This design was run with a modified .lib file in place of the original IHP SG13G2 PDK's. Gate delays, capacitances and power were changed (see the excerpt below), so these are not the results of the original IHP SG13G2. The PDK's .lef, .gds and wire RC files are unchanged.

File: src/rtl/mdu_pkg.sv
// mdu_pkg: op codes, FSM states and the conditional-negate helper shared by mdu_iter
package mdu_pkg;
  localparam int MAX_W = 128;
  localparam logic [2:0] OP_MULT  = 3'b000;
  localparam logic [2:0] OP_MULTU = 3'b001;
  localparam logic [2:0] OP_DIV   = 3'b010;
  localparam logic [2:0] OP_DIVU  = 3'b011;
  localparam logic [2:0] OP_MTHI  = 3'b100;
  localparam logic [2:0] OP_MTLO  = 3'b101;
  typedef enum logic [1:0] {ST_IDLE, ST_RUN, ST_FIX} state_t;
  function automatic logic [MAX_W-1:0] cneg(input logic [MAX_W-1:0] x, input logic s);
    return s ? -x : x;
  endfunction
endpackage

File: src/rtl/mdu_iter_if.sv
// mdu_iter_if: request/result bundle between the EX stage and mdu_iter
interface mdu_iter_if #(parameter int WIDTH = 32);
  logic start, cancel, busy, done, div_by_zero;
  logic [2:0] op;
  logic [WIDTH-1:0] op1, op2, hi, lo;
  modport master (output start, op, op1, op2, cancel, input busy, done, div_by_zero, hi, lo);
  modport slave (input start, op, op1, op2, cancel, output busy, done, div_by_zero, hi, lo);
endinterface

File: src/rtl/mdu_div_step.sv
// mdu_div_step: one combinational restoring-divide step (shift in a dividend bit, try subtract)
module mdu_div_step #(parameter int WIDTH = 32) (
  input  logic [WIDTH-1:0] rem,
  input  logic             q_in,
  input  logic [WIDTH-1:0] divisor,
  output logic [WIDTH-1:0] rem_next,
  output logic             q_bit
);
  logic [WIDTH:0] sh;
  // the difference always fits WIDTH bits when the subtract succeeds, since rem < divisor
  always_comb begin
    sh = {rem, q_in};
    q_bit = sh >= {1'b0, divisor};
    rem_next = q_bit ? WIDTH'(sh - {1'b0, divisor}) : sh[WIDTH-1:0];
  end
endmodule

File: src/rtl/mdu_iter.sv
// mdu_iter: iterative MULT/MULTU/DIV/DIVU unit owning HI/LO; MDU_FAST_MUL_EN gives single-cycle multiply
module mdu_iter import mdu_pkg::*; #(
  parameter int WIDTH = 32,
  parameter int CNT_W = $clog2(WIDTH)
) (
  input logic clk,
  input logic rst_n,
  mdu_iter_if.slave bus
);
  state_t state;
  logic [CNT_W-1:0] cnt;
  logic [WIDTH-1:0] d, r, q, rem_next, a_abs, b_abs, quo, rem, hi_q, lo_q;
  logic [WIDTH:0] sum;
  logic [2*WIDTH-1:0] prod;
  logic [MAX_W-1:0] a_x, b_x, prod_x, quo_x, rem_x;
  logic is_div, sgn_q, sgn_r, dz, q_bit, sop, md_op, div_op, busy_q, done_q, dz_q, unused_bits;
  mdu_div_step #(.WIDTH(WIDTH)) u_step (
    .rem(r), .q_in(q[WIDTH-1]), .divisor(d), .rem_next(rem_next), .q_bit(q_bit)
  );
  // operand decode, magnitudes, multiply step and final sign correction
  always_comb begin
    sop = bus.op == OP_MULT || bus.op == OP_DIV;
    div_op = bus.op == OP_DIV || bus.op == OP_DIVU;
    md_op = sop || bus.op == OP_MULTU || bus.op == OP_DIVU;
    a_x = cneg(MAX_W'(bus.op1), sop && bus.op1[WIDTH-1]);
    b_x = cneg(MAX_W'(bus.op2), sop && bus.op2[WIDTH-1]);
    a_abs = a_x[WIDTH-1:0];
    b_abs = b_x[WIDTH-1:0];
    sum = {1'b0, r} + (q[0] ? {1'b0, d} : '0);
    prod_x = cneg(MAX_W'({r, q}), sgn_q);
    quo_x = cneg(MAX_W'(q), sgn_q);
    rem_x = cneg(MAX_W'(r), sgn_r);
    prod = prod_x[2*WIDTH-1:0];
    quo = dz ? '1 : quo_x[WIDTH-1:0];
    rem = rem_x[WIDTH-1:0];
  end
  assign unused_bits = ^{a_x[MAX_W-1:WIDTH], b_x[MAX_W-1:WIDTH], prod_x[MAX_W-1:2*WIDTH],
                         quo_x[MAX_W-1:WIDTH], rem_x[MAX_W-1:WIDTH]};
`ifdef MDU_FAST_MUL_EN
  logic [2*WIDTH-1:0] fast_p;
  logic [MAX_W-1:0] fast_x;
  logic unused_fast;
  assign fast_p = (2*WIDTH)'(a_abs) * (2*WIDTH)'(b_abs);
  assign fast_x = cneg(MAX_W'(fast_p), sop && (bus.op1[WIDTH-1] ^ bus.op2[WIDTH-1]));
  assign unused_fast = ^fast_x[MAX_W-1:2*WIDTH];
`endif
  // control FSM: capture in IDLE, one radix-2 step per RUN cycle, sign fix and writeback in FIX
  always_ff @(posedge clk or negedge rst_n)
    if (!rst_n) begin
      state <= ST_IDLE;
      cnt <= '0;
      d <= '0;
      r <= '0;
      q <= '0;
      is_div <= 1'b0;
      sgn_q <= 1'b0;
      sgn_r <= 1'b0;
      dz <= 1'b0;
      hi_q <= '0;
      lo_q <= '0;
      busy_q <= 1'b0;
      done_q <= 1'b0;
      dz_q <= 1'b0;
    end else begin
      done_q <= 1'b0;
      dz_q <= 1'b0;
      case (state)
        ST_IDLE: if (bus.start && !bus.cancel) begin
          if (bus.op == OP_MTHI) begin
            hi_q <= bus.op1;
            done_q <= 1'b1;
          end else if (bus.op == OP_MTLO) begin
            lo_q <= bus.op1;
            done_q <= 1'b1;
`ifdef MDU_FAST_MUL_EN
          end else if (md_op && !div_op) begin
            {hi_q, lo_q} <= fast_x[2*WIDTH-1:0];
            done_q <= 1'b1;
`endif
          end else if (md_op) begin
            state <= ST_RUN;
            busy_q <= 1'b1;
            cnt <= CNT_W'(WIDTH-1);
            is_div <= div_op;
            sgn_q <= sop && (bus.op1[WIDTH-1] ^ bus.op2[WIDTH-1]);
            sgn_r <= sop && bus.op1[WIDTH-1];
            dz <= div_op && bus.op2 == '0;
            r <= '0;
            d <= div_op ? b_abs : a_abs;
            q <= div_op ? a_abs : b_abs;
          end
        end
        ST_RUN: if (bus.cancel) begin
          state <= ST_IDLE;
          busy_q <= 1'b0;
        end else begin
          r <= is_div ? rem_next : sum[WIDTH:1];
          q <= is_div ? {q[WIDTH-2:0], q_bit} : {sum[0], q[WIDTH-1:1]};
          cnt <= cnt - 1'b1;
          if (cnt == '0) state <= ST_FIX;
        end
        ST_FIX: begin
          state <= ST_IDLE;
          busy_q <= 1'b0;
          if (!bus.cancel) begin
            {hi_q, lo_q} <= is_div ? {rem, quo} : prod;
            done_q <= 1'b1;
            dz_q <= dz;
          end
        end
        default: begin
          state <= ST_IDLE;
          busy_q <= 1'b0;
        end
      endcase
    end
  assign bus.busy = busy_q;
  assign bus.done = done_q;
  assign bus.div_by_zero = dz_q;
  assign bus.hi = hi_q;
  assign bus.lo = lo_q;
endmodule

File: src/flat_wrapper.sv
// flat-port wrapper written by rule: the top's interface ports become plain ports
module mdu_iter_flat import mdu_pkg::*;
#(
  parameter int WIDTH = 32,
  parameter int CNT_W = $clog2(WIDTH)
)
  (clk, rst_n, bus_start, bus_op, bus_op1, bus_op2, bus_cancel, bus_busy, bus_done, bus_div_by_zero, bus_hi, bus_lo);
  mdu_iter_if #(.WIDTH(WIDTH)) bus_i ();
  input logic clk;
  input logic rst_n;
  input wire logic [$bits(bus_i.start)-1:0] bus_start;
  input wire logic [$bits(bus_i.op)-1:0] bus_op;
  input wire logic [$bits(bus_i.op1)-1:0] bus_op1;
  input wire logic [$bits(bus_i.op2)-1:0] bus_op2;
  input wire logic [$bits(bus_i.cancel)-1:0] bus_cancel;
  output wire logic [$bits(bus_i.busy)-1:0] bus_busy;
  output wire logic [$bits(bus_i.done)-1:0] bus_done;
  output wire logic [$bits(bus_i.div_by_zero)-1:0] bus_div_by_zero;
  output wire logic [$bits(bus_i.hi)-1:0] bus_hi;
  output wire logic [$bits(bus_i.lo)-1:0] bus_lo;
  assign bus_i.start = bus_start;
  assign bus_i.op = bus_op;
  assign bus_i.op1 = bus_op1;
  assign bus_i.op2 = bus_op2;
  assign bus_i.cancel = bus_cancel;
  assign bus_busy = bus_i.busy;
  assign bus_done = bus_i.done;
  assign bus_div_by_zero = bus_i.div_by_zero;
  assign bus_hi = bus_i.hi;
  assign bus_lo = bus_i.lo;
  mdu_iter #(.WIDTH(WIDTH), .CNT_W(CNT_W)) u_core (.clk(clk), .rst_n(rst_n), .bus(bus_i));
endmodule
File: config.mk
export PLATFORM = ihp-sg13g2
export DESIGN_NAME = mdu_iter_flat
export DESIGN_NICKNAME = d
export VERILOG_FILES = /design/src/rtl/mdu_pkg.sv /design/src/rtl/mdu_iter_if.sv /design/src/rtl/mdu_div_step.sv /design/src/rtl/mdu_iter.sv /design/src/flat_wrapper.sv
export SDC_FILE = /design/constraint.sdc
export NUM_CORES = 1
export LEC_CHECK = 0
export BUFFER_PORTS_ARGS = -buffer_cell sg13g2_buf_2
export CORE_MARGIN = 24
export CORE_UTILIZATION = 40
export CTS_CLUSTER_SIZE = 5
export DETAILED_ROUTE_END_ITERATION = 8
export LIB_FILES = /design/modified/sg13g2_stdcell_typ_1p20V_25C.lib
export SYNTH_ARGS = -nofsm -noshare
export SYNTH_HDL_FRONTEND = slang
export SYNTH_SLANG_ARGS = --single-unit
File: constraint.sdc
create_clock -name clk -period 3.06 [get_ports clk]
set_input_delay 0.459 -clock clk [delete_from_list [all_inputs] [get_ports clk]]
set_output_delay 0.459 -clock clk [all_outputs]
set_load 0.05 [all_outputs]
File: ihp-sg13g2_excerpts/config.mk
# From ihp-sg13g2/config.mk (excerpt)
# The design's config.mk overrides what is set with ?=.
export DONT_USE_CELLS += \
sg13g2_lgcp_1 \
sg13g2_sighold \
sg13g2_slgcp_1 \
sg13g2_dfrbp_2
export CORE_MARGIN ?= 17.5
export PLACE_DENSITY ?= 0.65
export MIN_ROUTING_LAYER    ?= Metal2
export MAX_ROUTING_LAYER    ?= Metal5
File: ihp-sg13g2_excerpts/tech.lef
# From ihp-sg13g2/lef/sg13g2_tech.lef (excerpt)
LAYER Metal1
  TYPE ROUTING ;
  DIRECTION HORIZONTAL ;
  PITCH 0.42 ;
  WIDTH 0.16 ;
END Metal1
LAYER Metal2
  TYPE ROUTING ;
  DIRECTION VERTICAL ;
  PITCH 0.48 ;
  WIDTH 0.20 ;
END Metal2
LAYER Metal3
  TYPE ROUTING ;
  DIRECTION HORIZONTAL ;
  PITCH 0.42 ;
  WIDTH 0.20 ;
END Metal3
LAYER Metal4
  TYPE ROUTING ;
  DIRECTION VERTICAL ;
  PITCH 0.48 ;
  WIDTH 0.20 ;
END Metal4
LAYER Metal5
  TYPE ROUTING ;
  DIRECTION HORIZONTAL ;
  PITCH 0.42 ;
  WIDTH 0.20 ;
END Metal5
# From ihp-sg13g2/lef/sg13g2_stdcell.lef (excerpt)
SITE CoreSite
  CLASS CORE ;
  SIZE 0.48 BY 3.78 ;
END CoreSite
File: ihp-sg13g2_excerpts/setRC.tcl
# From ihp-sg13g2/setRC.tcl (excerpt)
# kohm/um and pF/um, for estimates until the routed wires are extracted.
set_layer_rc -layer Metal2 -resistance 2.53519E-03 -capacitance 1.69121E-04
set_layer_rc -layer Metal3 -resistance 1.54329E-03 -capacitance 1.82832E-04
set_layer_rc -layer Metal4 -resistance 6.31424E-04 -capacitance 1.66454E-04
set_layer_rc -layer Metal5 -resistance 6.84051E-04 -capacitance 8.57431E-05
set_wire_rc -signal -resistance 2.07259E-03 -capacitance 1.73072E-04
set_wire_rc -clock -resistance 2.48603E-03 -capacitance 1.44812E-04
File: ihp-sg13g2_excerpts/modified/cells.lib
/* Modified .lib (not the original IHP SG13G2 values) */
/* Excerpt of the modified library that the flow read. Cells: for some kinds of gate, the type with
   the most instances after synthesis of the first run. It also covers part of the worst setup path
   after synthesis of the first run. Some of that path's arcs have their delay table, with only the
   index points near the path's slews and loads. The other tables are samples, cut to their first
   index points. Other cells, attributes and tables are omitted. */
/* /design/modified/sg13g2_stdcell_typ_1p20V_25C.lib (modified) */
library (sg13g2_stdcell_typ_1p20V_25C) {
  delay_model : table_lookup;
  capacitive_load_unit (1,pf);
  leakage_power_unit : "1pW";
  time_unit : "1ns";
  voltage_unit : "1V";
  nom_voltage : 1.2;
  power_lut_template (POWER_7x7ds1) {
    variable_1 : input_transition_time;
    variable_2 : total_output_net_capacitance;
  }
  lu_table_template (TIMING_DELAY_7x7ds1) {
    variable_1 : input_net_transition;
    variable_2 : total_output_net_capacitance;
  }
  power_lut_template (passive_POWER_7x1ds1) {
    variable_1 : input_transition_time;
  }
  cell (sg13g2_a21oi_1) {
    area : 9.072;
    cell_leakage_power : 50.3699;
    pin (Y) {
      direction : "output";
      function : "!((A1*A2)+B1)";
      timing () {
        related_pin : "A1";
        timing_sense : negative_unate;
        timing_type : combinational;
        cell_rise (TIMING_DELAY_7x7ds1) {
          index_1 ("0.0186, 0.0966, 0.174");
          index_2 ("0.001, 0.0234, 0.039");
          values ( \
            "0.0473793, 0.18049, 0.271423", \
            "0.0733743, 0.213274, 0.304635", \
            "0.087604, 0.240837, 0.333361" \
          );
        }
      }
      internal_power () {
        related_pin : "B1";
        rise_power (POWER_7x7ds1) {
          index_1 ("0.0186, 0.0966");
          index_2 ("0.001, 0.0234");
          values ( \
            "0.00235911, 0.00282981", \
            "0.00229658, 0.00256801" \
          );
        }
      }
    }
    pin (A1) {
      direction : "input";
      capacitance : 0.00415921;
    }
    pin (A2) {
      direction : "input";
      capacitance : 0.0042083;
    }
    pin (B1) {
      direction : "input";
      capacitance : 0.00397204;
    }
  }
  cell (sg13g2_and2_1) {
    area : 9.072;
    cell_leakage_power : 92.1987;
    pin (X) {
      direction : "output";
      function : "(A*B)";
      timing () {
        related_pin : "A";
        timing_sense : positive_unate;
        timing_type : combinational;
        cell_rise (TIMING_DELAY_7x7ds1) {
          index_1 ("0.0186, 0.0966");
          index_2 ("0.001, 0.0234, 0.039");
          values ( \
            "0.0470712, 0.0959082, 0.126937", \
            "0.0699259, 0.119454, 0.150429" \
          );
        }
      }
    }
    pin (A) {
      direction : "input";
      capacitance : 0.00254256;
    }
    pin (B) {
      direction : "input";
      capacitance : 0.00253612;
    }
  }
  cell (sg13g2_buf_1) {
    area : 7.2576;
    cell_leakage_power : 63.9839;
    pin (X) {
      direction : "output";
      function : "A";
    }
    pin (A) {
      direction : "input";
      capacitance : 0.00244446;
    }
  }
  cell (sg13g2_buf_2) {
    area : 9.072;
    pin (X) {
      direction : "output";
      function : "A";
      timing () {
        related_pin : "A";
        timing_sense : positive_unate;
        timing_type : combinational;
        cell_fall (TIMING_DELAY_7x7ds1) {
          index_1 ("0.0186, 0.0966");
          index_2 ("0.001, 0.0468");
          values ( \
            "0.0549429, 0.110311", \
            "0.0875958, 0.144134" \
          );
        }
      }
    }
    pin (A) {
      direction : "input";
      capacitance : 0.0028288;
    }
  }
  cell (sg13g2_dfrbpq_1) {
    area : 48.9888;
    cell_leakage_power : 336.941;
    pin (Q) {
      direction : "output";
      function : "IQ";
      timing () {
        related_pin : "CLK";
        timing_sense : non_unate;
        timing_type : rising_edge;
        cell_rise (TIMING_DELAY_7x7ds1) {
          index_1 ("0.0186, 0.0966");
          index_2 ("0.001, 0.0234");
          values ( \
            "0.10004, 0.141796", \
            "0.124085, 0.166209" \
          );
        }
      }
    }
    pin (CLK) {
      direction : "input";
      capacitance : 0.00301895;
      internal_power () {
        rise_power (passive_POWER_7x1ds1) {
          index_1 ("0.0186, 0.0966");
          values ( \
            "0.0108259, 0.0104473" \
          );
        }
      }
    }
    pin (D) {
      direction : "input";
      capacitance : 0.00154739;
    }
    pin (RESET_B) {
      direction : "input";
      capacitance : 0.00554446;
    }
    ff (IQ,IQN) {
      clear : "RESET_B'";
      clocked_on : "CLK";
      next_state : "D";
    }
  }
  cell (sg13g2_inv_1) {
    area : 5.4432;
    cell_leakage_power : 40.9521;
    pin (Y) {
      direction : "output";
      function : "!(A)";
      timing () {
        related_pin : "A";
        timing_sense : negative_unate;
        timing_type : combinational;
        cell_rise (TIMING_DELAY_7x7ds1) {
          index_1 ("0.0186, 0.0966");
          index_2 ("0.001, 0.0234, 0.039");
          values ( \
            "0.0172743, 0.0713134, 0.107635", \
            "0.0334601, 0.106998, 0.144767" \
          );
        }
      }
    }
    pin (A) {
      direction : "input";
      capacitance : 0.00412913;
    }
  }
  cell (sg13g2_mux2_1) {
    area : 18.144;
    cell_leakage_power : 229.095;
    pin (X) {
      direction : "output";
      function : "(!S*A0)+(S*A1)";
      timing () {
        related_pin : "A0";
        timing_sense : positive_unate;
        timing_type : combinational;
        cell_rise (TIMING_DELAY_7x7ds1) {
          index_1 ("0.0186, 0.0966");
          index_2 ("0.001, 0.0234");
          values ( \
            "0.0824283, 0.156109", \
            "0.119481, 0.193509" \
          );
        }
      }
    }
    pin (A0) {
      direction : "input";
      capacitance : 0.00369813;
    }
    pin (A1) {
      direction : "input";
      capacitance : 0.00383653;
    }
    pin (S) {
      direction : "input";
      capacitance : 0.00671691;
    }
  }
  cell (sg13g2_nand2_1) {
    area : 7.2576;
    cell_leakage_power : 77.1833;
    pin (Y) {
      direction : "output";
      function : "!(A*B)";
    }
    pin (A) {
      direction : "input";
      capacitance : 0.00297251;
    }
    pin (B) {
      direction : "input";
      capacitance : 0.00306746;
    }
  }
  cell (sg13g2_nand4_1) {
    area : 10.8864;
    pin (Y) {
      direction : "output";
      function : "!(A*B*C*D)";
      timing () {
        related_pin : "B";
        timing_sense : negative_unate;
        timing_type : combinational;
        cell_fall (TIMING_DELAY_7x7ds1) {
          index_1 ("0.0966, 0.174");
          index_2 ("0.001, 0.0234");
          values ( \
            "0.104873, 0.303723", \
            "0.124779, 0.336523" \
          );
        }
      }
    }
    pin (A) {
      direction : "input";
      capacitance : 0.00295716;
    }
    pin (B) {
      direction : "input";
      capacitance : 0.00310065;
    }
    pin (C) {
      direction : "input";
      capacitance : 0.00311994;
    }
    pin (D) {
      direction : "input";
      capacitance : 0.00308932;
    }
  }
  cell (sg13g2_nor2_1) {
    area : 7.2576;
    cell_leakage_power : 54.7295;
    pin (Y) {
      direction : "output";
      function : "!(A+B)";
    }
    pin (A) {
      direction : "input";
      capacitance : 0.003588;
    }
    pin (B) {
      direction : "input";
      capacitance : 0.00344449;
    }
  }
  cell (sg13g2_nor3_1) {
    area : 9.072;
    pin (Y) {
      direction : "output";
      function : "!(A+B+C)";
      timing () {
        related_pin : "C";
        timing_sense : negative_unate;
        timing_type : combinational;
        cell_rise (TIMING_DELAY_7x7ds1) {
          index_1 ("0.0186, 0.0966, 0.174");
          index_2 ("0.001, 0.0234");
          values ( \
            "0.0346311, 0.161219", \
            "0.0503546, 0.179752", \
            "0.0607306, 0.198858" \
          );
        }
      }
    }
    pin (A) {
      direction : "input";
      capacitance : 0.00355296;
    }
    pin (B) {
      direction : "input";
      capacitance : 0.00356627;
    }
    pin (C) {
      direction : "input";
      capacitance : 0.00342054;
    }
  }
  cell (sg13g2_o21ai_1) {
    area : 9.072;
    cell_leakage_power : 91.1808;
    pin (Y) {
      direction : "output";
      function : "!((A1+A2)*B1)";
      timing () {
        related_pin : "A2";
        timing_sense : negative_unate;
        timing_type : combinational;
        cell_rise (TIMING_DELAY_7x7ds1) {
          index_1 ("0.0186, 0.0966");
          index_2 ("0.001, 0.0234, 0.039");
          values ( \
            "0.0421083, 0.155782, 0.23309", \
            "0.0632861, 0.181434, 0.258996" \
          );
        }
      }
    }
    pin (A1) {
      direction : "input";
      capacitance : 0.00364127;
    }
    pin (A2) {
      direction : "input";
      capacitance : 0.00360785;
    }
    pin (B1) {
      direction : "input";
      capacitance : 0.0034664;
    }
  }
  cell (sg13g2_or2_1) {
    area : 9.072;
    cell_leakage_power : 67.788;
    pin (X) {
      direction : "output";
      function : "(A+B)";
    }
    pin (A) {
      direction : "input";
      capacitance : 0.00259219;
    }
    pin (B) {
      direction : "input";
      capacitance : 0.00241198;
    }
  }
  cell (sg13g2_or4_1) {
    area : 14.5152;
    pin (X) {
      direction : "output";
      function : "(A+B+C+D)";
      timing () {
        related_pin : "B";
        timing_sense : positive_unate;
        timing_type : combinational;
        cell_fall (TIMING_DELAY_7x7ds1) {
          index_1 ("0.0186, 0.0966");
          index_2 ("0.001, 0.0234");
          values ( \
            "0.174072, 0.257528", \
            "0.199537, 0.283143" \
          );
        }
      }
    }
    pin (A) {
      direction : "input";
      capacitance : 0.00271724;
    }
    pin (B) {
      direction : "input";
      capacitance : 0.00262201;
    }
    pin (C) {
      direction : "input";
      capacitance : 0.00258761;
    }
    pin (D) {
      direction : "input";
      capacitance : 0.0025014;
    }
  }
  cell (sg13g2_xnor2_1) {
    area : 14.5152;
    cell_leakage_power : 124.651;
    pin (Y) {
      direction : "output";
      function : "!(A^B)";
      timing () {
        related_pin : "A";
        timing_sense : non_unate;
        timing_type : combinational;
        cell_rise (TIMING_DELAY_7x7ds1) {
          index_1 ("0.0186, 0.0966");
          index_2 ("0.001, 0.0234");
          values ( \
            "0.055484, 0.190143", \
            "0.0835766, 0.222955" \
          );
        }
      }
      internal_power () {
        related_pin : "B";
        rise_power (POWER_7x7ds1) {
          index_1 ("0.0186, 0.0966");
          index_2 ("0.001, 0.0234, 0.039");
          values ( \
            "0.00668191, 0.00665414, 0.00650255", \
            "0.00639867, 0.0065311, 0.00649892" \
          );
        }
      }
    }
    pin (A) {
      direction : "input";
      capacitance : 0.00612775;
    }
    pin (B) {
      direction : "input";
      capacitance : 0.00554626;
    }
  }
}
(results with the modified .lib)
# After elaboration in Yosys (flattened, before gate mapping)
# Cells that the tools add are included.
op_classes:
  bitwise: 3
  reduce_logical: 22
  addsub: 8
  eq_ne: 17
  magnitude_cmp: 1
  mux: 60
ops:
  columns: ["operator", "n"]
  rows:
  - ["32-bit two-way mux", 28]
  - ["32-bit case mux with 2 select lines", 4]
  - ["64-bit two-way mux", 2]
  - ["32-bit negation", 4]
  - ["64-bit negation", 1]
  - ["32-bit by 32-bit adder with 33-bit output", 1]
  - ["33-bit by 32-bit greater-or-equal comparator with 1-bit output", 1]
  - ["32-bit zero test", 1]
  - ["32-bit subtractor", 1]
  - ["5-bit two-way mux", 5]
  - ["5-bit AND reduction", 4]
  - ["2-bit two-way mux", 6]
  - ["1-bit two-way mux", 11]
  - ["2-bit != test (second input constant)", 5]
  - ["5-bit case mux with 2 select lines", 1]
  - ["2-bit by 1-bit != test with 1-bit output (second input constant)", 4]
  - ["3-bit by 2-bit equality test with 1-bit output (second input constant)", 2]
  - ["3-bit equality test (second input constant)", 2]
  - ["6-bit AND reduction", 1]
  - ["1-bit logical AND", 5]
  - ["5-bit zero test", 1]
  - ["5-bit by 1-bit subtractor with 5-bit output (second input constant)", 1]
  - ["1-bit logical OR", 4]
  - ["1-bit case mux with 2 select lines", 2]
  - ["12 further kinds", 14]
totals:
  input_bits: 71
  ff_bits: 174
  output_inout_bits: 67

# Logic depth before layout (Yosys ltp)
# Gate-level depths: netlist of the first run.
logic_depth:
  ltp_word: 10
  ltp_mapped: 19
  mapped_depth_nobuf: 13

# By module
# Synthesis of the first run repeated with hierarchy kept, for this count alone.
hier_totals:
  hier_cells: 2432
  hier_area_um2: 31225.0
by_module_without_submodules:
  columns: ["mod", "cells_each", "instances", "area_per_inst_um2", "seq_area_each_um2"]
  rows:
  - ["mdu_iter", 1993, 1, 26683.7, 8524.1]
  - ["mdu_div_step", 439, 1, 4541.3, 0.0]

# Least setup slack after synthesis of the first run
# Ideal clock, no wire load.
synth_timing:
  path_kind: "input to register"
  start: "in bus_op1[0]"
  end: "reg u_core.d[31]"
  n_path_buf: 3
  setup_time_ps: 76
  t_arrival_ps: 2181
  path_stages: 15
  setup_slack_ps: 802
  t_required_ps: 2984
  cell_sequence: "buf_2 or4_1 buf_1 nor4_2 nand4_1 or4_1 nor3_1 nand3_1 buf_1 nor3_1 nand2_1 o21ai_1 nand2_1 o21ai_1 mux2_1"
synth_between:
  elab_chain_cells: 3
synth_lines:
  columns: ["element", "line", "source"]
  rows:
  - ["from (decl)", "flat_wrapper.sv:13", "input wire logic [$bits(bus_i.op1)-1:0] bus_op1;"]
  - ["32-bit negation", "mdu_pkg.sv:12", "return s ? -x : x;"]
  - ["32-bit two-way mux", "mdu_pkg.sv:12", null]
  - ["32-bit two-way mux", "mdu_iter.sv:89", "d <= div_op ? b_abs : a_abs;"]
  - ["to (signal assigned)", "mdu_iter.sv:89", null]
  - ["to (decl)", "mdu_iter.sv:12", "logic [WIDTH-1:0] d, r, q, rem_next, a_abs, b_abs, quo, rem, hi_q, lo_q;"]
# No other way between the ends.
# A chain may end at the register's enable or synchronous reset.

# Final worst setup path of the first run
layout_timing:
  start: "reg u_core.q[0]"
  end: "reg u_core.r[29]"
layout_between:
  elab_chain_cells: 5
layout_lines:
  columns: ["element", "line", "source"]
  rows:
  - ["from (decl)", "mdu_iter.sv:12", null]
  - ["from (signal assigned)", "mdu_iter.sv:90", "q <= div_op ? a_abs : b_abs;"]
  - ["from (signal assigned)", "mdu_iter.sv:98", "q <= is_div ? {q[WIDTH-2:0], q_bit} : {sum[0], q[WIDTH-1:1]};"]
  - ["32-bit two-way mux", "mdu_iter.sv:29", "sum = {1'b0, r} + (q[0] ? {1'b0, d} : '0);"]
  - ["32-bit by 32-bit adder with 33-bit output", "mdu_iter.sv:29", null]
  - ["32-bit two-way mux", "mdu_iter.sv:97", "r <= is_div ? rem_next : sum[WIDTH:1];"]
  - ["32-bit two-way mux", "mdu_iter.sv:93", "ST_RUN: if (bus.cancel) begin"]
  - ["32-bit case mux with 2 select lines", "mdu_iter.sv:67", "case (state)"]
  - ["to (signal assigned)", "mdu_iter.sv:97", null]
  - ["to (decl)", "mdu_iter.sv:12", null]
# No other way between the ends. The select of a mux whose other input is x is not followed.

# Cells and area after synthesis of the first run, for the excerpt's cell types
synth_cells_by_type:
  columns: ["lib_cell", "n", "total_area_um2"]
  rows:
  - ["a21oi_1", 269, 2440.4]
  - ["buf_1", 262, 1901.5]
  - ["o21ai_1", 241, 2186.4]
  - ["nand2_1", 237, 1720.1]
  - ["nor2_1", 215, 1560.4]
  - ["xnor2_1", 179, 2598.2]
  - ["dfrbpq_1", 174, 8524.1]
  - ["inv_1", 98, 533.4]
  - ["nor3_1", 74, 671.3]
  - ["mux2_1", 36, 653.2]
  - ["and2_1", 28, 254.0]
  - ["or2_1", 26, 235.9]
  - ["buf_2", 25, 226.8]
  - ["nand4_1", 19, 206.8]
  - ["or4_1", 14, 203.2]
  - ["other types (23)", 447, 5333.8]
  - ["all cells", 2344, 29249.4]

# Worst setup path after synthesis of the first run, arc by arc
# Ideal clock, no wire load.
synth_launch:
  path_kind: "input to register"
  port_arrival_ns: 0.4590
synth_arcs:
  columns: ["lib_cell", "pins", "edges", "in_slew_ns", "output_load_pF", "cell_delay_ns", "out_arrival_ns"]
  rows:
  - ["buf_2", "A->X", "fall->fall", 0.0000, 0.0161, 0.0654, 0.5244]
  - ["or4_1", "B->X", "fall->fall", 0.0334, 0.0024, 0.1842, 0.7085]
  - ["buf_1", "A->X", "fall->fall", 0.0386, 0.0130, 0.0817, 0.7902]
  - ["nor4_2", "C->Y", "fall->rise", 0.0447, 0.0131, 0.1086, 0.8989]
  - ["nand4_1", "B->Y", "rise->fall", 0.1083, 0.0088, 0.1782, 1.0770]
  - ["or4_1", "C->X", "fall->fall", 0.1505, 0.0063, 0.2183, 1.2954]
  - ["nor3_1", "C->Y", "fall->rise", 0.0514, 0.0192, 0.1454, 1.4407]
  - ["nand3_1", "B->Y", "rise->fall", 0.1730, 0.0024, 0.1147, 1.5554]
  - ["buf_1", "A->X", "fall->fall", 0.0696, 0.0168, 0.1024, 1.6578]
  - ["nor3_1", "B->Y", "fall->rise", 0.0552, 0.0149, 0.1310, 1.7888]
  - ["nand2_1", "A->Y", "rise->fall", 0.1408, 0.0034, 0.0797, 1.8684]
  - ["o21ai_1", "A2->Y", "fall->rise", 0.0580, 0.0032, 0.0641, 1.9326]
  - ["nand2_1", "B->Y", "rise->fall", 0.0531, 0.0068, 0.0772, 2.0098]
  - ["o21ai_1", "A2->Y", "fall->rise", 0.0646, 0.0038, 0.0689, 2.0787]
  - ["mux2_1", "A0->X", "rise->rise", 0.0576, 0.0015, 0.1027, 2.1814]
synth_capture:
  t_arrival_ns: 2.1814
  t_required_ns: 2.9835
  setup_slack_ns: 0.8021

(results with the modified .lib)
==> flow_summary.ini, run 1 <==
[logic_synthesis]
synthCells = 2344
yosysTopAreaCell = dfrbpq_1
synthTopCellsByArea = dfrbpq_1, xnor2_1, a21oi_1, o21ai_1, buf_1
synth_area_um2 = 29300
yosysSeqAreaShare = 0.291
synth_cell_type_count = 38
synth_warnings = 1
syn_nets = 2415
synth_common_cells = a21oi_1, buf_1, o21ai_1
yosysTopAreaCellShare = 0.291
ys_seq_elements = 174
synth.avg_cell_area_um2 = 12.5
synthFlopType = dfrbpq_1
synth_most_common_cell = a21oi_1

[routing]
routed_wirelength_um = 81800
drc = 0
ant_nets = 0
dr_total_vias = 17511
firstDrtPassIters = 5
drtIter0Drc = 1640
wl_per_cell_um = 32.7
via_per_inst = 7.01

[clocking]
clock-root-buffer = buf_8
clk_pin_slew_worst_paths_ns = 0.03
post-cts-setup-buffers = 0
cts_resized = 0
numCtsBuffers = 49
cts_tree = built
postCtsHoldBufs = 0
clk_latency_ns = 0.35
clock_sinks = 174
h-tree-depth = 5
clockBufferDepth = 3

[critical_path]
crit_arrival_ns = 2.89
crit_path_max_fanout = 7
worstReg2RegStart = u_core.q[0]
path_class = flip-flop to flip-flop
cp_slowest_cell = o21ai_1
required_ns = 3.33
crit_path_end_kind = flip-flop
rr_endpoint = u_core.r[29]
cpPeakStageDelay_ns = 0.24
cp-start-kind = flip-flop
crit_path_start = u_core.q[0]
timing.reg2reg.setup_slack_ns = 0.45
r2r_cells = 16
crit_path_frequent_cell = a21oi_1
worstPathCellList = buf_1 -> buf_1 -> buf_1 -> a21oi_1 -> or3_1 -> nand2b_1 -> a221oi_1 -> a221oi_1 -> o21ai_1 -> a21oi_1 -> a21oi_1 -> or3_1 -> o21ai_1 -> o21ai_1 -> a21oi_1 -> or4_1

[run_status]
outcome = finished with violations
violations = fanout limit

[worst_hold_path]
min_to = u_core.bus.hi[21]
hp-class = flip-flop to flip-flop
hp-start = u_core.bus.hi[21]
min_path_cells = 2

[floorplanning]
io_pins = 138
coreArea_um2 = 71500
fp.dieH_um = 318
initial_core_util = 0.409
dieWidth_um = 318
die_area_um2 = 101000
rows = 70
taps = 0

[timing]
hold_slack_ns = 0.196
period_needed_ns = 2.61
drv_fanout = 1
tightest_slew_ns = 0.556
maxSlewHeadroom = 0.778
maxSlewViolCount = 0
max_freq_mhz = 383
fin_crit_sh = 0.853
setup_viol = 0
timing_hold_violations_final = 0
fin_skew_ns = 0.00778
setup_tns_ns = 0
rsz0062_at_grt = no

[pwr]
ir_drop_uv = 8280
finalPower_uw = 13300
power_density_nw_per_um2 = 420
leakagePower_uw = 1.49

[global_route]
grt_pass1_vias = 16586
grt-ovfl-total = 0
antenna_found_initial = 0
grt_pass1_wl_um = 122000
grt_max_degree = 17
track_usage = 0.103

[placement]
globalplace.congestion = 0.548
hpwlAfterDp_um = 66900
portBuffers = 137

[flow_run]
cap_violations = 0

[finish]
antennaDiodeCount = 0
fillers = 4468
finalCoreUtilization = 0.442
drive_gt1_frac = 0.0873
nNetsFinal = 2556
area_growth_pct = 8.03
## metrics by stage
step	cells	cell area (um2)	setup WS (ns)
6_report	2497	31600	0.448
5_1_grt	2497	31600	0.233
4_1_cts	2497	31600	0.513
3_5_place_dp	2434	30000	0.455
3_3_place_gp	2434	30000	0.513
2_1_floorplan	2344	29300	0.802
## cell type report
cell class                      instances  area, um2  area share
Multi-Input combinational cell       1771      17800       0.564
Sequential cell                       174       8520       0.270
Timing Repair Buffer                  390       3090      0.0978
Clock buffer                           63       1630      0.0516
Inverter                               99        541      0.0171
## power by group
group / switching [uW] / internal (uW)
Sequential: 570 / 3810
Combinational: 3510 / 2180
Clock: 837 / 2350
## worst max-delay path, delay by kind of cell (launching register included)
| family | cells | cell delay (ns) |
|---|---|---|
| compound gates | 9 | 1.33 |
| simple gates | 4 | 0.61 |
| buf+inv | 3 | 0.47 |
| flops | 1 | 0.12 |
## state kept, by name (all words and copies together), names as in the netlist
name                    count
u_core.bus.lo              32
u_core.is_div               1
u_core.bus.busy             1
u_core.cnt                  5
u_core.state                2
u_core.sgn_q                1
u_core.dz                   1
u_core.bus.done             1
u_core.bus.div_by_zero      1
u_core.q                   32
u_core.bus.hi              32
u_core.r                   32
u_core.d                   32
u_core.sgn_r                1
## logic make-up (layout without fill, tap and decap cells)
kind of cell | count (synthesis) | in the layout | synth area share
buffers and inverters | 399 | 552 | 0.0996
AND/OR/NAND/NOR | 830 | 830 | 0.243
AO/OA/AOI/OAI | 668 | 668 | 0.226
XOR/XNOR | 237 | 237 | 0.118
multiplexers | 36 | 36 | 0.0223
flip-flops | 174 | 174 | 0.291
## layout by cell type (no fill, tap or decap), types with 4 or more instances in the layout
cell,n
nand3b_1,6
a221oi_1,48
nor4_1,25
xnor2_1,179
buf_1,247
and2_1,28
mux2_1,36
or2_1,26
or4_1,14
dfrbpq_1,174
buf_16,16
xor2_1,58
and4_1,8
buf_2,157
nand3_1,58
o21ai_1,241
nor2_1,215
nand4_1,19
or3_1,15
a21oi_1,269
and3_1,13
nand2b_1,44
nand2_1,237
buf_8,33
inv_1,98
a22oi_1,63
nor2b_1,37
nor3_1,74
a21o_1,47
nor4_2,4
## per-layer routing
layer   wire [um]  up-vias  track usage
Metal1          -     8335            -
Metal2      39400     8224        0.254
Metal3      35600      925        0.161
Metal4       6650       27      0.00701
Metal5        143        -            0
## how the worst max path moves through the flow
stage	to
final	u_core.r[29]
after global routing	u_core.r[29]
after CTS	u_core.r[10]
after detailed placement	u_core.q[25]
after global placement	u_core.q[25]
after floorplan	u_core.d[31]
(Power assumes the default switching activity.)
==> run 2, diff against run 1 <==
--- a/config.mk
+++ b/config.mk
@@ -8,6 +8,7 @@
 export BUFFER_PORTS_ARGS = -buffer_cell sg13g2_buf_2
 export CORE_MARGIN = 24
 export CORE_UTILIZATION = 40
+export CTS_BUF_LIST = sg13g2_buf_16
 export CTS_CLUSTER_SIZE = 5
 export DETAILED_ROUTE_END_ITERATION = 8
 export LIB_FILES = /design/modified/sg13g2_stdcell_typ_1p20V_25C.lib
(results with the modified .lib)
==> run 2 against run 1 <==
The run still ends with fanout limit unresolved. Via count grew 0.33%. Critical path type unchanged. Design area grew 2.1%. Cell count unchanged. Sequential cell count did not move. Core utilization is 0.93 points higher. Highest routed layer unchanged.
==> flow_summary.ini, run 2 (synthesis results as in run 1) <==
[clocking]
cts_resized = 0
clock_sinks = 174
h-tree-depth = 5
postCtsHoldBufs = 0
clockBufferDepth = 3
numCtsBuffers = 49
clk_latency_ns = 0.29
clock-root-buffer = buf_16
cts_tree = built
clk_pin_slew_worst_paths_ns = 0.02
post-cts-setup-buffers = 0

[timing]
max_freq_mhz = 382
timing_hold_violations_final = 0
tightest_slew_ns = 0.539
maxSlewViolCount = 0
maxSlewHeadroom = 0.785
drv_fanout = 1
hold_slack_ns = 0.195
setup_tns_ns = 0
fin_crit_sh = 0.856
period_needed_ns = 2.62
rsz0062_at_grt = no
setup_viol = 0
setup_ws_ns = 0.440
fin_skew_ns = 0.0282

[flow_run]
cap_violations = 0

[pwr]
p_sw_uw = 5080
power_frac_comb = 0.395
swShare = 0.352
power_density_nw_per_um2 = 447
finalPower_uw = 14400
power_frac_clock = 0.301
pwr-share-seq = 0.304
leakagePower_uw = 1.48
internal-power_uw = 9340
ir_drop_uv = 9020

[routing]
ant_nets = 0
drtIter0Drc = 1652
via_per_inst = 7.04
routed_wirelength_um = 82100
wl_per_cell_um = 32.9
firstDrtPassIters = 5
dr_total_vias = 17568
drc = 0

[critical_path]
crit_path_frequent_cell = a21oi_1
cp-start-kind = flip-flop
crit_path_max_fanout = 7
cpPeakStageDelay_ns = 0.24
crit_arrival_ns = 2.83
required_ns = 3.27
crit_path_end_kind = flip-flop
crit_family = compound AO/OA/AOI/OAI gates
crit_buf_inv = 3
cp_slowest_cell = o21ai_1
worstPathCellList = buf_1 -> buf_1 -> buf_1 -> a21oi_1 -> or3_1 -> nand2b_1 -> a221oi_1 -> a221oi_1 -> o21ai_1 -> a21oi_1 -> a21oi_1 -> or3_1 -> o21ai_1 -> o21ai_1 -> a21oi_1 -> or4_1
path_class = flip-flop to flip-flop

[floorplanning]
coreArea_um2 = 71500
die_area_um2 = 101000
rows = 70
taps = 0
io_pins = 138
dieWidth_um = 318
initial_core_util = 0.409
fp.dieH_um = 318

[global_route]
grt_pass1_vias = 16608
grt_max_degree = 17
track_usage = 0.104
grt-ovfl-total = 0
grt_pass1_wl_um = 122000
antenna_found_initial = 0

[finish]
layout.cells.most_common = a21oi_1
area_growth_pct = 10.3
antennaDiodeCount = 0
drive_gt1_frac = 0.0817
multi_input_area_um2 = 17800
regArea_um2 = 8520
nNetsFinal = 2556
fillers = 4409
final_cells = 2497
final_cell_mix = a21oi_1, buf_1, o21ai_1

[placement]
globalplace.congestion = 0.548
dp_cells = 2434
place_ws_ns = 0.455
hpwlAfterDp_um = 66900
portBuffers = 137

[run_status]
outcome = finished with violations
violations = fanout limit

[worst_hold_path]
hp-class = flip-flop to flip-flop
run 2: layout make-up:
class                   count  share of cell area
inverters                  99              0.0168
multi-input cells        1771               0.552
repair buffers            390              0.0958
flip-flops and latches    174               0.264
clock buffers              49              0.0689
clock inverters            14             0.00236
run 2: path summary, 6_finish.rpt:
path	slack [ns]	start	end	cells after the start
max in group asynchronous	1.80	rst_n	u_core.d[14]	4
min in group asynchronous	0.41	rst_n	u_core.bus.hi[17]	1
worst min register to register	0.19	u_core.bus.hi[21]	u_core.bus.hi[21]	2
worst max-delay path	0.44	u_core.q[0]	u_core.r[29]	16
worst max register to register	0.44	u_core.q[0]	u_core.r[29]	16
worst min-delay path	0.19	u_core.bus.hi[21]	u_core.bus.hi[21]	2
run 2: power by group through the flow:
stage	sequential, uW	combinational (uW)	clock, uW
6_report	4390	5690	4340
5_1_grt	4450	6160	4470
4_1_cts	4370	5620	4340
3_5_place_dp	4390	5580	0
3_3_place_gp	4380	5500	0
2_1_floorplan	4290	4540	0
run 2: layer usage:
metal,wire (um),track usage,vias up
Metal4,7120,0.00830,25
Metal3,35700,0.161,946
Metal1,-,-,8337
Metal2,39100,0.255,8260
Metal5,189,0,-
run 2: metrics by stage:
stage / utilization / instance area (um2)
5_1_grt: 0.451 / 32300
6_report: 0.451 / 32300
4_1_cts: 0.451 / 32300
3_5_place_dp: 0.419 / 30000
3_3_place_gp: 0.419 / 30000
2_1_floorplan: - / 29300
run 2: worst reg2reg max path: stages (launching register included):
cell,delay (ns)
dfrbpq_1,0.12
buf_1,0.14
buf_1,0.17
buf_1,0.17
a21oi_1,0.12
or3_1,0.19
nand2b_1,0.11
a221oi_1,0.12
a221oi_1,0.21
o21ai_1,0.24
a21oi_1,0.19
a21oi_1,0.19
or3_1,0.13
o21ai_1,0.05
o21ai_1,0.13
a21oi_1,0.10
or4_1,0.18
==> run 3, diff against run 2 <==
--- a/config.mk
+++ b/config.mk
@@ -6,12 +6,15 @@
 export NUM_CORES = 1
 export LEC_CHECK = 0
 export BUFFER_PORTS_ARGS = -buffer_cell sg13g2_buf_2
+export CELL_PAD_IN_SITES_DETAIL_PLACEMENT = 0
+export CELL_PAD_IN_SITES_GLOBAL_PLACEMENT = 1
 export CORE_MARGIN = 24
 export CORE_UTILIZATION = 40
 export CTS_BUF_LIST = sg13g2_buf_16
 export CTS_CLUSTER_SIZE = 5
 export DETAILED_ROUTE_END_ITERATION = 8
 export LIB_FILES = /design/modified/sg13g2_stdcell_typ_1p20V_25C.lib
+export PLACE_DENSITY_LB_ADDON = 0.1
 export SYNTH_ARGS = -nofsm -noshare
 export SYNTH_HDL_FRONTEND = slang
 export SYNTH_SLANG_ARGS = --single-unit
(results with the modified .lib)
==> run 3 against run 2 <==
The run still ends with fanout limit unresolved. Design area grew 0.33%. Largest cell class unchanged. First-iteration DRC count fell by 32%. Routed wire length up 4.0%. Sequential share of layout area shrank 0.086 points. Sequential power about the same.
==> flow_summary.ini, run 3 (synthesis results as in run 1) <==
[critical_path]
path_class = flip-flop to flip-flop
crit_arrival_ns = 2.94
required_ns = 3.25
cp-start-kind = flip-flop
crit_path_end_kind = flip-flop
cpPeakStageDelay_ns = 0.36
cp_slowest_cell = a221oi_1
crit_path_max_fanout = 8
worstPathCellList = buf_1 -> nand2b_1 -> a21oi_1 -> a21oi_1 -> a221oi_1 -> a221oi_1 -> or2_1 -> a221oi_1 -> or3_2 -> and4_1 -> nor4_1 -> buf_1 -> buf_1 -> nor3_1 -> xnor2_1 -> o21ai_1

[flow_run]
cap_violations = 0

[timing]
period_needed_ns = 2.75
maxSlewViolCount = 0
setup_tns_ns = 0
drv_fanout = 1
maxSlewHeadroom = 0.793
fin_skew_ns = 0.00755
timing_hold_violations_final = 0
rsz0062_at_grt = no
fin_crit_sh = 0.899
tightest_slew_ns = 0.520
setup_viol = 0
max_freq_mhz = 364

[finish]
fillers = 4530
area_growth_pct = 10.7
final_cell_mix = a21oi_1, buf_1, o21ai_1
drive_gt1_frac = 0.0820
antennaDiodeCount = 0
layout.cells.most_common = a21oi_1
finalCoreUtilization = 0.453
nNetsFinal = 2570

[global_route]
track_usage = 0.108
antenna_found_initial = 0
grt-ovfl-total = 0
grt_pass1_wl_um = 126000
grt_pass1_vias = 16741
grt_max_degree = 17

[run_status]
outcome = finished with violations
violations = fanout limit

[clocking]
cts_resized = 0
h-tree-depth = 5
cts_tree = built
numCtsBuffers = 49
clock_sinks = 174
clock-root-buffer = buf_16
clk_latency_ns = 0.27
clockBufferDepth = 3
postCtsHoldBufs = 0
clk_pin_slew_worst_paths_ns = 0.02
post-cts-setup-buffers = 0

[routing]
wl_metal3_um = 39400
wl_per_cell_um = 34.0
dr_total_vias = 16819
firstDrtPassIters = 5
routed_wirelength_um = 85400
wl_metal4_um = 3910
ant_nets = 0
drc = 0
wl_metal2_um = 42000
drtIter0Drc = 1116
via_per_inst = 6.70

[placement]
portBuffers = 137
hpwlAfterDp_um = 70600
globalplace.congestion = 0.544

[pwr]
power_density_nw_per_um2 = 449
leakagePower_uw = 1.46
finalPower_uw = 14500
ir_drop_uv = 28900

[floorplanning]
initial_core_util = 0.409
fp.dieH_um = 318
rows = 70
die_area_um2 = 101000
io_pins = 138
taps = 0
dieWidth_um = 318
coreArea_um2 = 71500

[worst_hold_path]
hp-class = flip-flop to flip-flop
run 3: cell types whose count changed in the layout (fill, tap and decap cells not counted), sizes merged:
cell / before / now
buf: 439 / 453
run 3: layout make-up:
class | count | area, um2 | share of cell area
Inverter | 99 | 541 | 0.0167
Multi-Input combinational cell | 1771 | 17800 | 0.550
Timing Repair Buffer | 404 | 3200 | 0.0987
Sequential cell | 174 | 8520 | 0.263
Clock inverter | 14 | 76.2 | 0.00235
Clock buffer | 49 | 2220 | 0.0687
run 3: report_power, final:
| group | switching (uW) | internal [uW] |
|---|---|---|
| sequential | 570 | 3820 |
| clock | 1030 | 3340 |
| combinational | 3570 | 2210 |
| total | 5170 | 9360 |
run 3: path summary, 6_finish.rpt:
| check | start | depth (start not counted) | to | slack [ns] |
|---|---|---|---|---|
| setup / recovery | u_core.d[2] | 16 | u_core.r[10] | 0.31 |
| hold reg to reg | u_core.d[8] | 2 | u_core.d[8] | 0.20 |
| min in group asynchronous | rst_n | 1 | u_core.d[26] | 0.42 |
| max in group asynchronous | rst_n | 4 | u_core.bus.hi[6] | 1.87 |
| hold / removal | u_core.d[8] | 2 | u_core.d[8] | 0.20 |
| setup reg to reg | u_core.d[2] | 16 | u_core.r[10] | 0.31 |
run 3: critical path: cells and delay by family (launching register included):
family / cells / cell delay, ns
compound gates: 6 / 0.91
simple gates: 6 / 0.88
buf+inv: 3 / 0.62
flops: 1 / 0.14
xor+xnor: 1 / 0.09
run 3: layer usage:
layer / vias to the layer above / GRT usage / part of all wire
Metal5: - / 0 / 0
Metal2: 8011 / 0.256 / 0.49
Metal1: 8367 / - / -
Metal3: 441 / 0.179 / 0.46
Metal4: 0 / 0.00510 / 0.046
run 3: stage by stage:
step | hold WS [ns] | setup WS, ns | instances | cell area, um2
final | 0.196 | 0.310 | 2511 | 32400
after global routing | 0.206 | 0.0619 | 2511 | 32400
after CTS | 0.197 | 0.324 | 2511 | 32400
after detailed placement | 0.193 | 0.342 | 2448 | 30100
after floorplan | 0.178 | 0.802 | 2344 | 29300
after global placement | 0.189 | 0.402 | 2448 | 30100
